==> src/rtl/ghostchip_pkg.sv <==
// Shared types and constants for the ghostchip video memory subsystem.
package ghostchip_pkg;

  localparam int unsigned HiresWidth       = 128;
  localparam int unsigned HiresHeight      = 64;
  localparam int unsigned LoresWidth       = 64;
  localparam int unsigned LoresHeight      = 32;
  localparam int unsigned StreakMaxDefault = 3;

  typedef enum logic [1:0] {
    StIdle,
    StIssue,
    StDone
  } arb_state_e;

  typedef enum logic [1:0] {
    WinNone,
    WinVd,
    WinClr,
    WinCpu
  } arb_win_e;

endpackage

==> src/rtl/vram_clear_seq.sv <==
// Clear-screen address sweep: raster order over the extent latched at start.
module vram_clear_seq
  import ghostchip_pkg::*;
(
  input  logic       clk,
  input  logic       rst_n,
  input  logic       start,
  input  logic       step,
  input  logic       hires,
  output logic [6:0] hpos,
  output logic [5:0] vpos,
  output logic       last
);

  logic [6:0] hpos_q, hpos_d, hmax;
  logic [5:0] vpos_q, vpos_d, vmax;
  logic       hires_q, hires_d;

  always_comb begin
    hmax = hires_q ? 7'(HiresWidth - 1) : 7'(LoresWidth - 1);
    vmax = hires_q ? 6'(HiresHeight - 1) : 6'(LoresHeight - 1);
    hpos = hpos_q;
    vpos = vpos_q;
    last = (hpos_q == hmax) && (vpos_q == vmax);
  end

  // A restart outranks a step in the same cycle.
  always_comb begin
    hpos_d  = hpos_q;
    vpos_d  = vpos_q;
    hires_d = hires_q;
    if (start) begin
      hpos_d  = '0;
      vpos_d  = '0;
      hires_d = hires;
    end else if (step) begin
      if (hpos_q == hmax) begin
        hpos_d = '0;
        vpos_d = (vpos_q == vmax) ? '0 : vpos_q + 6'd1;
      end else begin
        hpos_d = hpos_q + 7'd1;
      end
    end
  end

  always_ff @(posedge clk or negedge rst_n) begin
    if (!rst_n) begin
      hpos_q  <= '0;
      vpos_q  <= '0;
      hires_q <= 1'b0;
    end else begin
      hpos_q  <= hpos_d;
      vpos_q  <= vpos_d;
      hires_q <= hires_d;
    end
  end

endmodule

==> src/rtl/vram_arbiter.sv <==
// Single-port VRAM arbiter between video drive, screen clear and CPU,
// one access per two cycles with a bounded vdrive streak.
module vram_arbiter
  import ghostchip_pkg::*;
#(
  parameter int unsigned STREAK_MAX = StreakMaxDefault
) (
  input  logic       clk,
  input  logic       rst_n,
  input  logic       hires,
  input  logic       cpu_req,
  input  logic       cpu_we,
  input  logic [6:0] cpu_hpos,
  input  logic [5:0] cpu_vpos,
  input  logic [1:0] cpu_wdata,
  output logic       cpu_ack,
  output logic [1:0] cpu_rdata,
  input  logic       vd_req,
  input  logic [6:0] vd_hpos,
  input  logic [5:0] vd_vpos,
  output logic       vd_ack,
  output logic [1:0] vd_rdata,
  input  logic       clr_start,
  output logic       clr_busy,
  output logic       mem_en,
  output logic       mem_we,
  output logic [6:0] mem_hpos,
  output logic [5:0] mem_vpos,
  output logic [1:0] mem_din,
  input  logic [1:0] mem_dout
);

  localparam logic [1:0] StreakCap = 2'(STREAK_MAX);

  arb_state_e state_q, state_d;
  arb_win_e   win_q, win_d, grant;
  logic [1:0] streak_q, streak_d;
  logic       busy_q, busy_d;
  logic       clr_last_q, clr_last_d;
  logic [6:0] hpos_q, hpos_d;
  logic [5:0] vpos_q, vpos_d;
  logic       we_q, we_d;
  logic [1:0] din_q, din_d;

  logic [6:0] seq_hpos;
  logic [5:0] seq_vpos;
  logic       seq_last;
  logic       arb_en, clr_pend, cpu_pend, others_pend, vd_skip;

  vram_clear_seq u_clear_seq (
    .clk   (clk),
    .rst_n (rst_n),
    .start (clr_start),
    .step  (grant == WinClr),
    .hires (hires),
    .hpos  (seq_hpos),
    .vpos  (seq_vpos),
    .last  (seq_last)
  );

  always_comb begin
    arb_en      = (state_q == StIdle) || (state_q == StDone);
    clr_pend    = busy_q;
    cpu_pend    = cpu_req && !busy_q;
    others_pend = clr_pend || cpu_pend;
    vd_skip     = others_pend && (streak_q == StreakCap);
    grant       = WinNone;
    if (arb_en) begin
      if (vd_req && !vd_skip) begin
        grant = WinVd;
      end else if (clr_pend) begin
        grant = WinClr;
      end else if (cpu_pend) begin
        grant = WinCpu;
      end
    end
  end

  always_comb begin
    state_d    = state_q;
    win_d      = win_q;
    streak_d   = streak_q;
    busy_d     = busy_q;
    clr_last_d = clr_last_q;
    hpos_d     = hpos_q;
    vpos_d     = vpos_q;
    we_d       = we_q;
    din_d      = din_q;

    case (state_q)
      StIssue: state_d = StDone;
      StIdle, StDone: begin
        win_d   = grant;
        state_d = (grant == WinNone) ? StIdle : StIssue;
      end
      default: state_d = StIdle;
    endcase

    unique case (grant)
      WinVd: begin
        hpos_d = vd_hpos;
        vpos_d = vd_vpos;
        we_d   = 1'b0;
        din_d  = 2'b00;
        // The streak only grows while someone else is actually waiting.
        if (!others_pend) begin
          streak_d = 2'd0;
        end else begin
          streak_d = (streak_q == StreakCap) ? streak_q : streak_q + 2'd1;
        end
      end
      WinClr: begin
        hpos_d     = seq_hpos;
        vpos_d     = seq_vpos;
        we_d       = 1'b1;
        din_d      = 2'b00;
        clr_last_d = seq_last && !clr_start;
        streak_d   = 2'd0;
      end
      WinCpu: begin
        hpos_d   = cpu_hpos;
        vpos_d   = cpu_vpos;
        we_d     = cpu_we;
        din_d    = cpu_we ? cpu_wdata : 2'b00;
        streak_d = 2'd0;
      end
      default: ;
    endcase

    // Busy drops entering DONE of the final write so that DONE already
    // arbitrates as if the clear were finished.
    if (clr_start) begin
      busy_d = 1'b1;
    end else if ((state_q == StIssue) && (win_q == WinClr) && clr_last_q) begin
      busy_d = 1'b0;
    end
  end

  always_ff @(posedge clk or negedge rst_n) begin
    if (!rst_n) begin
      state_q    <= StIdle;
      win_q      <= WinNone;
      streak_q   <= 2'd0;
      busy_q     <= 1'b0;
      clr_last_q <= 1'b0;
      hpos_q     <= '0;
      vpos_q     <= '0;
      we_q       <= 1'b0;
      din_q      <= '0;
    end else begin
      state_q    <= state_d;
      win_q      <= win_d;
      streak_q   <= streak_d;
      busy_q     <= busy_d;
      clr_last_q <= clr_last_d;
      hpos_q     <= hpos_d;
      vpos_q     <= vpos_d;
      we_q       <= we_d;
      din_q      <= din_d;
    end
  end

  always_comb begin
    mem_en    = (state_q == StIssue);
    mem_we    = mem_en && we_q;
    mem_hpos  = mem_en ? hpos_q : '0;
    mem_vpos  = mem_en ? vpos_q : '0;
    mem_din   = mem_en ? din_q : '0;
    vd_ack    = (state_q == StDone) && (win_q == WinVd);
    cpu_ack   = (state_q == StDone) && (win_q == WinCpu);
    vd_rdata  = vd_ack ? mem_dout : '0;
    cpu_rdata = cpu_ack ? mem_dout : '0;
    clr_busy  = busy_q;
  end

endmodule

==> config.mk <==
export PLATFORM = ihp-sg13g2
export DESIGN_NAME = vram_arbiter
export DESIGN_NICKNAME = d
export VERILOG_FILES = /design/src/rtl/ghostchip_pkg.sv /design/src/rtl/vram_clear_seq.sv /design/src/rtl/vram_arbiter.sv
export SDC_FILE = /design/constraint.sdc
export NUM_CORES = 1
export LEC_CHECK = 0
export BUFFER_PORTS_ARGS = -buffer_cell sg13g2_buf_2
export CELL_PAD_IN_SITES_DETAIL_PLACEMENT = 2
export CELL_PAD_IN_SITES_GLOBAL_PLACEMENT = 2
export CORE_AREA = 30 30 121 147
export CTS_CLUSTER_DIAMETER = 150
export CTS_CLUSTER_SIZE = 4
export DETAILED_ROUTE_END_ITERATION = 6
export DIE_AREA = 0 0 151 177
export PLACE_DENSITY = 0.85
export SYNTH_ARGS = -nofsm -noshare
export SYNTH_HDL_FRONTEND = slang
export SYNTH_SLANG_ARGS = --single-unit
export TNS_END_PERCENT = 1
==> constraint.sdc <==
create_clock -name clk -period 3.2 [get_ports clk]
set_input_delay 0.64 -clock clk [delete_from_list [all_inputs] [get_ports clk]]
set_output_delay 0.64 -clock clk [all_outputs]
set_load 0.01 [all_outputs]
==> results of run 1 <==
## Yosys cell counts, drive strengths merged
cell | instances | area, µm²
nand3b | 3 | 38.10
nand2b | 2 | 18.14
and2 | 13 | 117.9
xnor2 | 4 | 58.06
nand3 | 3 | 27.22
nor3 | 12 | 116.1
nand2 | 16 | 119.8
o21ai | 17 | 154.2
or4 | 1 | 14.52
a22oi | 25 | 271.2
mux2 | 2 | 38.10
xor2 | 5 | 72.58
and4 | 4 | 58.06
nor2b | 4 | 36.29
nand4 | 7 | 76.20
or2 | 1 | 9.072
a21oi | 18 | 163.3
or3 | 2 | 25.40
nor2 | 12 | 87.09
dfrbpq | 38 | 1862
inv | 22 | 119.8
buf | 13 | 127.0
a21o | 2 | 25.40
## flip-flops by register name, indices dropped and copies added, names as in the netlist
| name | cells |
|---|---|
| u_clear_seq.hpos | 7 |
| u_clear_seq.vpos | 6 |
| streak_q | 2 |
| state_q | 2 |
| u_clear_seq.hires_q | 1 |
| clr_last_q | 1 |
| hpos_q | 7 |
| we_q | 1 |
| vpos_q | 6 |
| din_q | 2 |
| win_q | 2 |
| clr_busy | 1 |
## placed cells by master, fill, tap and decap left out, types with 2 or more instances in the layout
| master | instances |
|---|---|
| a22oi_1 | 25 |
| xor2_1 | 5 |
| nand3_1 | 3 |
| dfrbpq_1 | 38 |
| and4_1 | 4 |
| o21ai_1 | 17 |
| buf_2 | 60 |
| nand3b_1 | 3 |
| nor2b_1 | 4 |
| inv_1 | 24 |
| nand2_1 | 15 |
| nor3_1 | 11 |
| a21oi_1 | 18 |
| a21o_1 | 2 |
| nor2_1 | 12 |
| buf_4 | 9 |
| or3_1 | 2 |
| and2_1 | 13 |
| nand2b_1 | 2 |
| buf_1 | 19 |
| xnor2_1 | 4 |
| nand4_1 | 7 |
## routing by layer
metal   global-route usage  wire [µm]  up-vias
Metal5                   0          0        -
Metal1                   -          -      975
Metal2              0.1428       5846      845
Metal3             0.07161       3939        6
Metal4                   0         19        0
## power breakdown
group,switching (W),internal [W]
logic,0.0000814,0.0000607
clock network,0.000111,0.000105
registers,0.0000167,0.000694
total,0.000209,0.000860
## cell type report
class	count	area share
clock buffers	9	0.03015
clock inverters	2	0.002513
inverters	22	0.02764
multi-input cells	153	0.3526
flip-flops and latches	38	0.4296
repair buffers	79	0.1575
## stage by stage
stage / instance area [µm²] / setup slack [ns]
floorplan: 3636 / 1.834
global placement: 4191 / 1.350
detailed placement: 4191 / 1.303
CTS: 4333 / 1.349
global route: 4333 / 1.248
finish: 4333 / 1.404
## worst max path at each step
| stage | from | endpoint | slack (ns) | depth (start not counted) |
|---|---|---|---|---|
| 4_1_cts | state_q[0]$_DFF_PN0_ | mem_hpos[4] | 1.35 | 5 |
| 2_1_floorplan | mem_dout[0] | cpu_rdata[0] | 1.83 | 1 |
| 6_report | state_q[0]$_DFF_PN0_ | mem_hpos[4] | 1.40 | 5 |
| 3_5_place_dp | cpu_req | hpos_q[5]$_DFFE_PN0P_ | 1.30 | 8 |
| 5_1_grt | state_q[0]$_DFF_PN0_ | mem_hpos[4] | 1.25 | 5 |
| 3_3_place_gp | vd_req | u_clear_seq.hpos[3]$_DFFE_PN0P_ | 1.35 | 7 |
## cells by family (layout without fill, tap and decap cells)
| family | Yosys count | count (layout) | synth area share |
|---|---|---|---|
| and+or+nand+nor | 80 | 80 | 0.2046 |
| AOI/OAI and AO/OA | 62 | 62 | 0.1689 |
| xor gates and xnor gates | 9 | 9 | 0.03594 |
| muxes | 2 | 2 | 0.01048 |
| buffers and inverters | 35 | 112 | 0.06788 |
| DFF | 38 | 38 | 0.5121 |
## worst reg2reg max path, delay by kind of cell (launching register included)
| kind | cells | stage delay (ns) |
|---|---|---|
| flip-flops | 1 | 0.23 |
| buffers and inverters | 5 | 0.92 |
| AO/OA/AOI/OAI | 3 | 0.29 |
==> impl_metrics.ini, run 1 <==
[outcome]
status = complete, no violations

[yosys]
synth-seq-cells = 38
syn_area_um2 = 3636
synthDistinctLibCells = 28
synth_nets = 263
syn-instance-count = 226
syn_area_per_cell_um2 = 16.09
ys_warn_count = 1
ys_seq_area_frac = 0.5121

[critical_path]
cpPeakStageDelay_ns = 0.23
worstReg2RegEnd = hpos_q[2]$_DFFE_PN0P_
required_ns = 2.56
cp_num_buf_inv = 3
critPathKind = flip-flop to output port
ff2ff_path_depth = 8
path_max_fanout = 8
start_kind = flip-flop
crit_chain = inv_1 -> nor2_1 -> buf_1 -> and2_1 -> buf_2
endpoint_kind = output port
path_delay_family = buffers and inverters
r2r-start = state_q[0]$_DFF_PN0_
crit_path_top_delay_cell = dfrbpq_1
arrival_ns = 1.16
r2r_setup_slack_ns = 1.63

[clock_tree]
root_buffer = buf_4
clk_pin_slew_ns = 0.04
cts_hold_buffers = 0
cts_buffer_depth = 2
numClockSinks = 38
post_cts_resized = 0
cts_setup_buffers = 0
ctsHtreeMaxLevel = 3
clock_latency_ns = 0.23
tritoncts = done
numCtsBuffers = 9

[timing]
report.final.hold_viol_count = 0
finalClockSkew_ns = 0.007651
drv_fanout = 0
max_slew_margin = 0.8891
setup_viol = 0
fin_crit_sh = 0.5613
finalSetupTns_ns = 0
timing.fmax_mhz = 556.7
worst_pin_slew_ns = 0.2780
rsz0062_at_grt = false
holdWs_ns = 0.2930
min_period_ns = 1.796
finalMaxSlewViolations = 0

[power]
peakVddDrop_mv = 3.240
finalPower_w = 0.001069
pwr_density_cell_nw_per_um2 = 246.8
cellLeakagePower_nw = 380.6

[die]
rows = 30
coreArea_um2 = 10290
dieArea_um2 = 26730
die-width_um = 151
dieHeight_um = 177
io_pins = 61
n_tap_cell = 0
start_util = 0.3534

[drt]
vias = 1826
drt-total-wl_um = 9805
drt_first_pass_iters = 3
post_drt_wl_per_cell_um = 32.36
antenna_left = 0
drc_errors = 0
via_per_inst = 6.026
drtIter0Drc = 136

[cells_and_area]
antennaDiodeCount = 0
nets = 340
area.growth.synth_to_final_pct = 19.16
final-instance-count-excl-fill = 303
seq_area_um2 = 1862
fin_util = 0.4212
drive_gt1_frac = 0.2376
multi_input_area_um2 = 1528
fill_cells = 713

[placed_design]
hpwl_um = 7846
portBuffers = 60
dpl.cell_count = 292
gp_congestion = 0.5300

[grt]
grt_max_degree = 9
grt_overflow = 0
grt_pass1_wl_um = 14690
antenna_found_initial = 0
grt_pass1_vias = 2063
track_usage = 0.05173

[worst_hold_path]
hp-start = din_q[0]$_DFFE_PN0P_
min_to = din_q[0]$_DFFE_PN0P_
hold_depth = 2
hold_class = flip-flop to flip-flop

[flow_run]
drv_cap = 0
Power figures use the tool's default switching activity.
==> run 2: changes to the inputs <==
- CORE_AREA: 30 30 121 147 -> 30 30 130 158
- DIE_AREA: 0 0 151 177 -> 0 0 160 188
- PLACE_DENSITY: 0.85 -> 0.75
- clock period: 3.2 -> 1.55 ns (I/O delays scaled with it)
==> run 2 against run 1 <==
First-iteration DRC count fell by 51%. Final area up 0.84%. Routed wire length is 2.4% lower.
==> impl_metrics.ini, run 2 (synthesis gave the netlist of run 1 again) <==
[placed_design]
hpwl_um = 8035
gp_congestion = 0.5408
dp_slack_ns = 0.2781
portBuffers = 60

[timing]
timing.fmax_mhz = 713.1
report.final.hold_viol_count = 0
finalSetupTns_ns = 0
worst_pin_slew_ns = 0.2473
setup_slack_ns = 0.1476
finalClockSkew_ns = 0.005856
drv_fanout = 0
fin_crit_sh = 0.9048
min_period_ns = 1.402
finalMaxSlewViolations = 0
holdWs_ns = 0.2661
setup_viol = 0
rsz0062_at_grt = false
max_slew_margin = 0.9014

[drt]
via_per_inst = 6.114
drtIter0Drc = 67
antenna_left = 0
drc_errors = 0
drt_first_pass_iters = 4
wl_metal3_um = 3911
wl_metal2_um = 5646
routed-wl-metal4_um = 9
post_drt_wl_per_cell_um = 31.17
drt-total-wl_um = 9568
vias = 1877

[critical_path]
ff2ff_path_depth = 5
r2r-start = u_clear_seq.hires_q$_DFFE_PN0P_
cpPeakStageDelay_ns = 0.23
worstReg2RegEnd = clr_last_q$_DFFE_PN0P_
crit_chain = inv_1 -> buf_1 -> nor3_1 -> buf_2
critPathKind = flip-flop to output port
critPathCapture = mem_vpos[2]
crit_path_start = state_q[0]$_DFF_PN0_
endpoint_kind = output port
r2r_setup_slack_ns = 0.35
crit_path_top_delay_cell = dfrbpq_1
start_kind = flip-flop
required_ns = 1.24
arrival_ns = 1.09
path_max_fanout = 8

[cells_and_area]
drive_gt1_frac = 0.2443
seq_area_um2 = 1862
layout_commonest_cell = buf_2
fill_cells = 885
area.growth.synth_to_final_pct = 20.16
most-common-layout-cells = buf_2 (62), dfrbpq_1 (38), a22oi_1 (25)
antennaDiodeCount = 0
nets = 344
multi_input_area_um2 = 1531

[power]
pwr_density_cell_nw_per_um2 = 503.6
cellLeakagePower_nw = 508.7
peakVddDrop_mv = 3.743
finalPower_w = 0.002200

[die]
dieArea_um2 = 30080
start_util = 0.2934
die-width_um = 160
rows = 33
coreArea_um2 = 12390
dieHeight_um = 188
n_tap_cell = 0
io_pins = 61

[clock_tree]
numClockSinks = 38
cts_setup_buffers = 0
root_buffer = buf_4
numCtsBuffers = 9
ctsHtreeMaxLevel = 3
clock_latency_ns = 0.23
clk_pin_slew_ns = 0.04
cts_buffer_depth = 2
tritoncts = done

[flow_run]
drv_cap = 0

[worst_hold_path]
hold_class = input pin to flip-flop

[grt]
grt_max_degree = 9
antenna_found_initial = 0
track_usage = 0.04290
grt_pass1_vias = 1979
grt_overflow = 0
grt_pass1_wl_um = 14050

[outcome]
status = complete, no violations
==> run 2: cell types whose count changed in the layout (fill, tap and decap cells not counted) <==
cell    previous run  this run
buf_1             19        21
nor2_1            12        11
buf_2             60        62
nor2_2             0         1
==> run 2: worst min path at each step <==
stage          slack [ns]               endpoint  cells after the start             startpoint
6_report             0.27   din_q[1]$_DFFE_PN0P_                      3           cpu_wdata[1]
5_1_grt              0.25   din_q[0]$_DFFE_PN0P_                      3           cpu_wdata[0]
4_1_cts              0.26   din_q[1]$_DFFE_PN0P_                      3           cpu_wdata[1]
3_5_place_dp         0.28  hpos_q[4]$_DFFE_PN0P_                      2  hpos_q[4]$_DFFE_PN0P_
3_3_place_gp         0.27       we_q$_DFFE_PN0P_                      2       we_q$_DFFE_PN0P_
2_1_floorplan        0.26   din_q[0]$_DFFE_PN0P_                      2   din_q[0]$_DFFE_PN0P_
==> run 2: power by group <==
part	internal [W]	switching, W
sequential	0.00143	0.0000331
combinational	0.000129	0.000164
clock	0.000216	0.000224
total	0.00178	0.000422
==> run 2: layout make-up <==
cell class	count	area share
inverters	22	0.02741
clock buffers	9	0.02990
clock inverters	2	0.002492
multi-input cells	153	0.3505
repair buffers	83	0.1636
flip-flops and latches	38	0.4261
==> run 2: stage by stage <==
step | cells | instance area, µm² | utilization
5_1_grt | 307 | 4369 | 0.3525
6_report | 307 | 4369 | 0.3525
2_1_floorplan | 226 | 3636 | -
4_1_cts | 307 | 4365 | 0.3522
3_3_place_gp | 296 | 4224 | 0.3408
3_5_place_dp | 296 | 4224 | 0.3408
==> run 2: critical path, delay by kind of cell (launching register included) <==
family                 cells  cell delay, ns
buffers and inverters      3            0.47
DFF                        1            0.23
and+or+nand+nor            1            0.17
==> run 2: timing repair <==
item	4_1_cts	5_1_grt
endpoints found under the setup margin	0	7
resized for setup	0	1
hold buffers	0	0
==> run 2: metal layers <==
metal,part of all wire,global-route usage
Metal5,0,0
Metal3,0.41,0.06137
Metal4,0.00094,0
Metal2,0.59,0.1164
==> run 3: changes to the inputs <==
- CORE_AREA: 30 30 130 158 -> 30 30 124 150
- DIE_AREA: 0 0 160 188 -> 0 0 154 180
- PLACE_DENSITY: 0.75 -> 0.81
- clock period: 1.55 -> 1.4 ns (I/O delays scaled with it)
==> run 3 against run 2 <==
Clock power up 11%. Worst setup slack worse by 0.028 ns. Core utilization up 4.9 points. Total power up 11%. Critical path depth up 1. Clock-buffer cell count unchanged. Largest cell class unchanged. Non-clock buffer count up 2. Die area down 7.8%. Register-to-register slack worse by 0.13 ns. Largest power group unchanged. Clock skew up 0.0013 ns. Worst hold slack worse by 0.038 ns. Final area up 0.75%.
==> impl_metrics.ini, run 3 (synthesis gave the netlist of run 1 again) <==
[drt]
post_drt_wl_per_cell_um = 31.94
wl_metal2_um = 6077
routed-wl-metal4_um = 104
drc_errors = 0
wl_metal3_um = 3687
via_per_inst = 6.026
drtIter0Drc = 58
drt-total-wl_um = 9869
antenna_left = 0
drt_first_pass_iters = 4
vias = 1862

[clock_tree]
tritoncts = done
numCtsBuffers = 9
numClockSinks = 38
cts_setup_buffers = 0
root_buffer = buf_4
cts_buffer_depth = 2
clk_pin_slew_ns = 0.04
ctsHtreeMaxLevel = 3
clock_latency_ns = 0.23

[grt]
grt_max_degree = 9
grt_pass1_vias = 2055
grt_pass1_wl_um = 14750
antenna_found_initial = 0
grt_overflow = 0
track_usage = 0.04894

[cells_and_area]
drive_gt1_frac = 0.2589
antennaDiodeCount = 0
area.growth.synth_to_final_pct = 21.06
layout_commonest_cell = buf_2
nets = 346
fin_util = 0.4013
most-common-layout-cells = buf_2 (65), dfrbpq_1 (37), a22oi_1 (25)
fill_cells = 779
final-instance-count-excl-fill = 309

[power]
combPwrFrac = 0.136
peakVddDrop_mv = 3.861
p_clk_frac = 0.200
p_int_w = 0.001973
cellLeakagePower_nw = 418.9
seqPwrFrac = 0.665
swShare = 0.1939
power_switching_w = 0.0004747
pwr_density_cell_nw_per_um2 = 556.2

[die]
die-width_um = 154
io_pins = 61
dieHeight_um = 180
start_util = 0.3315
n_tap_cell = 0
rows = 31
coreArea_um2 = 10970
dieArea_um2 = 27720

[critical_path]
path_max_fanout = 8
endpoint_kind = output port
arrival_ns = 1.00
start_kind = flip-flop
critPathKind = flip-flop to output port
required_ns = 1.12

[timing]
setup_slack_ns = 0.1195
max_slew_margin = 0.9026
rsz0062_at_grt = false
timing.fmax_mhz = 781.0
min_period_ns = 1.280
fin_crit_sh = 0.9146
report.final.hold_viol_count = 0
finalSetupTns_ns = 0
finalClockSkew_ns = 0.007191
setup_viol = 0
worst_pin_slew_ns = 0.2443
drv_fanout = 0
finalMaxSlewViolations = 0

[outcome]
status = complete, no violations

[placed_design]
gp_congestion = 0.5143
dp_slack_ns = 0.1892
portBuffers = 60
hpwl_um = 8319
dpl.cell_count = 298

[flow_run]
drv_cap = 0

[worst_hold_path]
hold_class = input pin to flip-flop
## run 3: layout make-up
class	count	area, µm²	area share
clock buffers	9	130.6	0.02968
repair buffers	85	742.1	0.1686
multi-input cells	153	1535	0.3487
clock inverters	2	10.89	0.002473
inverters	22	119.8	0.02721
flip-flops and latches	38	1863	0.4233
## run 3: per-layer routing
metal,vias up,track usage,share of wire
Metal4,0,0,0.011
Metal2,857,0.1377,0.62
Metal5,-,0,0
Metal3,16,0.06593,0.37
Metal1,989,-,-
## run 3: through the flow
step                      cell area, µm²  hold slack [ns]  total power (W)
after CTS                           4391           0.2173         0.002466
after detailed placement            4246           0.2814         0.001979
after floorplan                     3636           0.2616         0.001802
after global placement              4246           0.2734         0.001961
final                               4402           0.2279         0.002448
after global routing                4402           0.2173         0.002551
## run 3: critical path: stages, from the launching register on
cell and delay (ns):
dfrbpq_2 0.22, inv_1 0.05, buf_2 0.12, buf_2 0.13
nor3_1 0.13, buf_2 0.12
## run 3: power groups by stage
stage               logic [W]  registers, W  clock network [W]
floorplan            0.000172       0.00163                  0
global placement     0.000323       0.00164                  0
detailed placement   0.000336       0.00164                  0
CTS                  0.000340       0.00163           0.000500
global route         0.000375       0.00163           0.000543
finish               0.000332       0.00163           0.000489
## run 3: timing repair
| item | 4_1_cts | 5_1_grt |
|---|---|---|
| hold buffers | 0 | 0 |
| endpoints found under the setup margin | 9 | 13 |
| resized for setup | 2 | 3 |
## run 3: final timing paths
check / slack (ns) / to / start / cells past startpoint
max: 0.12 / mem_hpos[1] / state_q[0]$_DFF_PN0_ / 5
min: 0.23 / din_q[1]$_DFFE_PN0P_ / cpu_wdata[1] / 3
max reg2reg: 0.22 / u_clear_seq.hpos[5]$_DFFE_PN0P_ / clr_busy$_DFFE_PN0P_ / 6
min reg2reg: 0.29 / we_q$_DFFE_PN0P_ / we_q$_DFFE_PN0P_ / 2
max in group asynchronous: 0.67 / din_q[0]$_DFFE_PN0P_ / rst_n / 3
min in group asynchronous: 0.25 / hpos_q[4]$_DFFE_PN0P_ / rst_n / 1
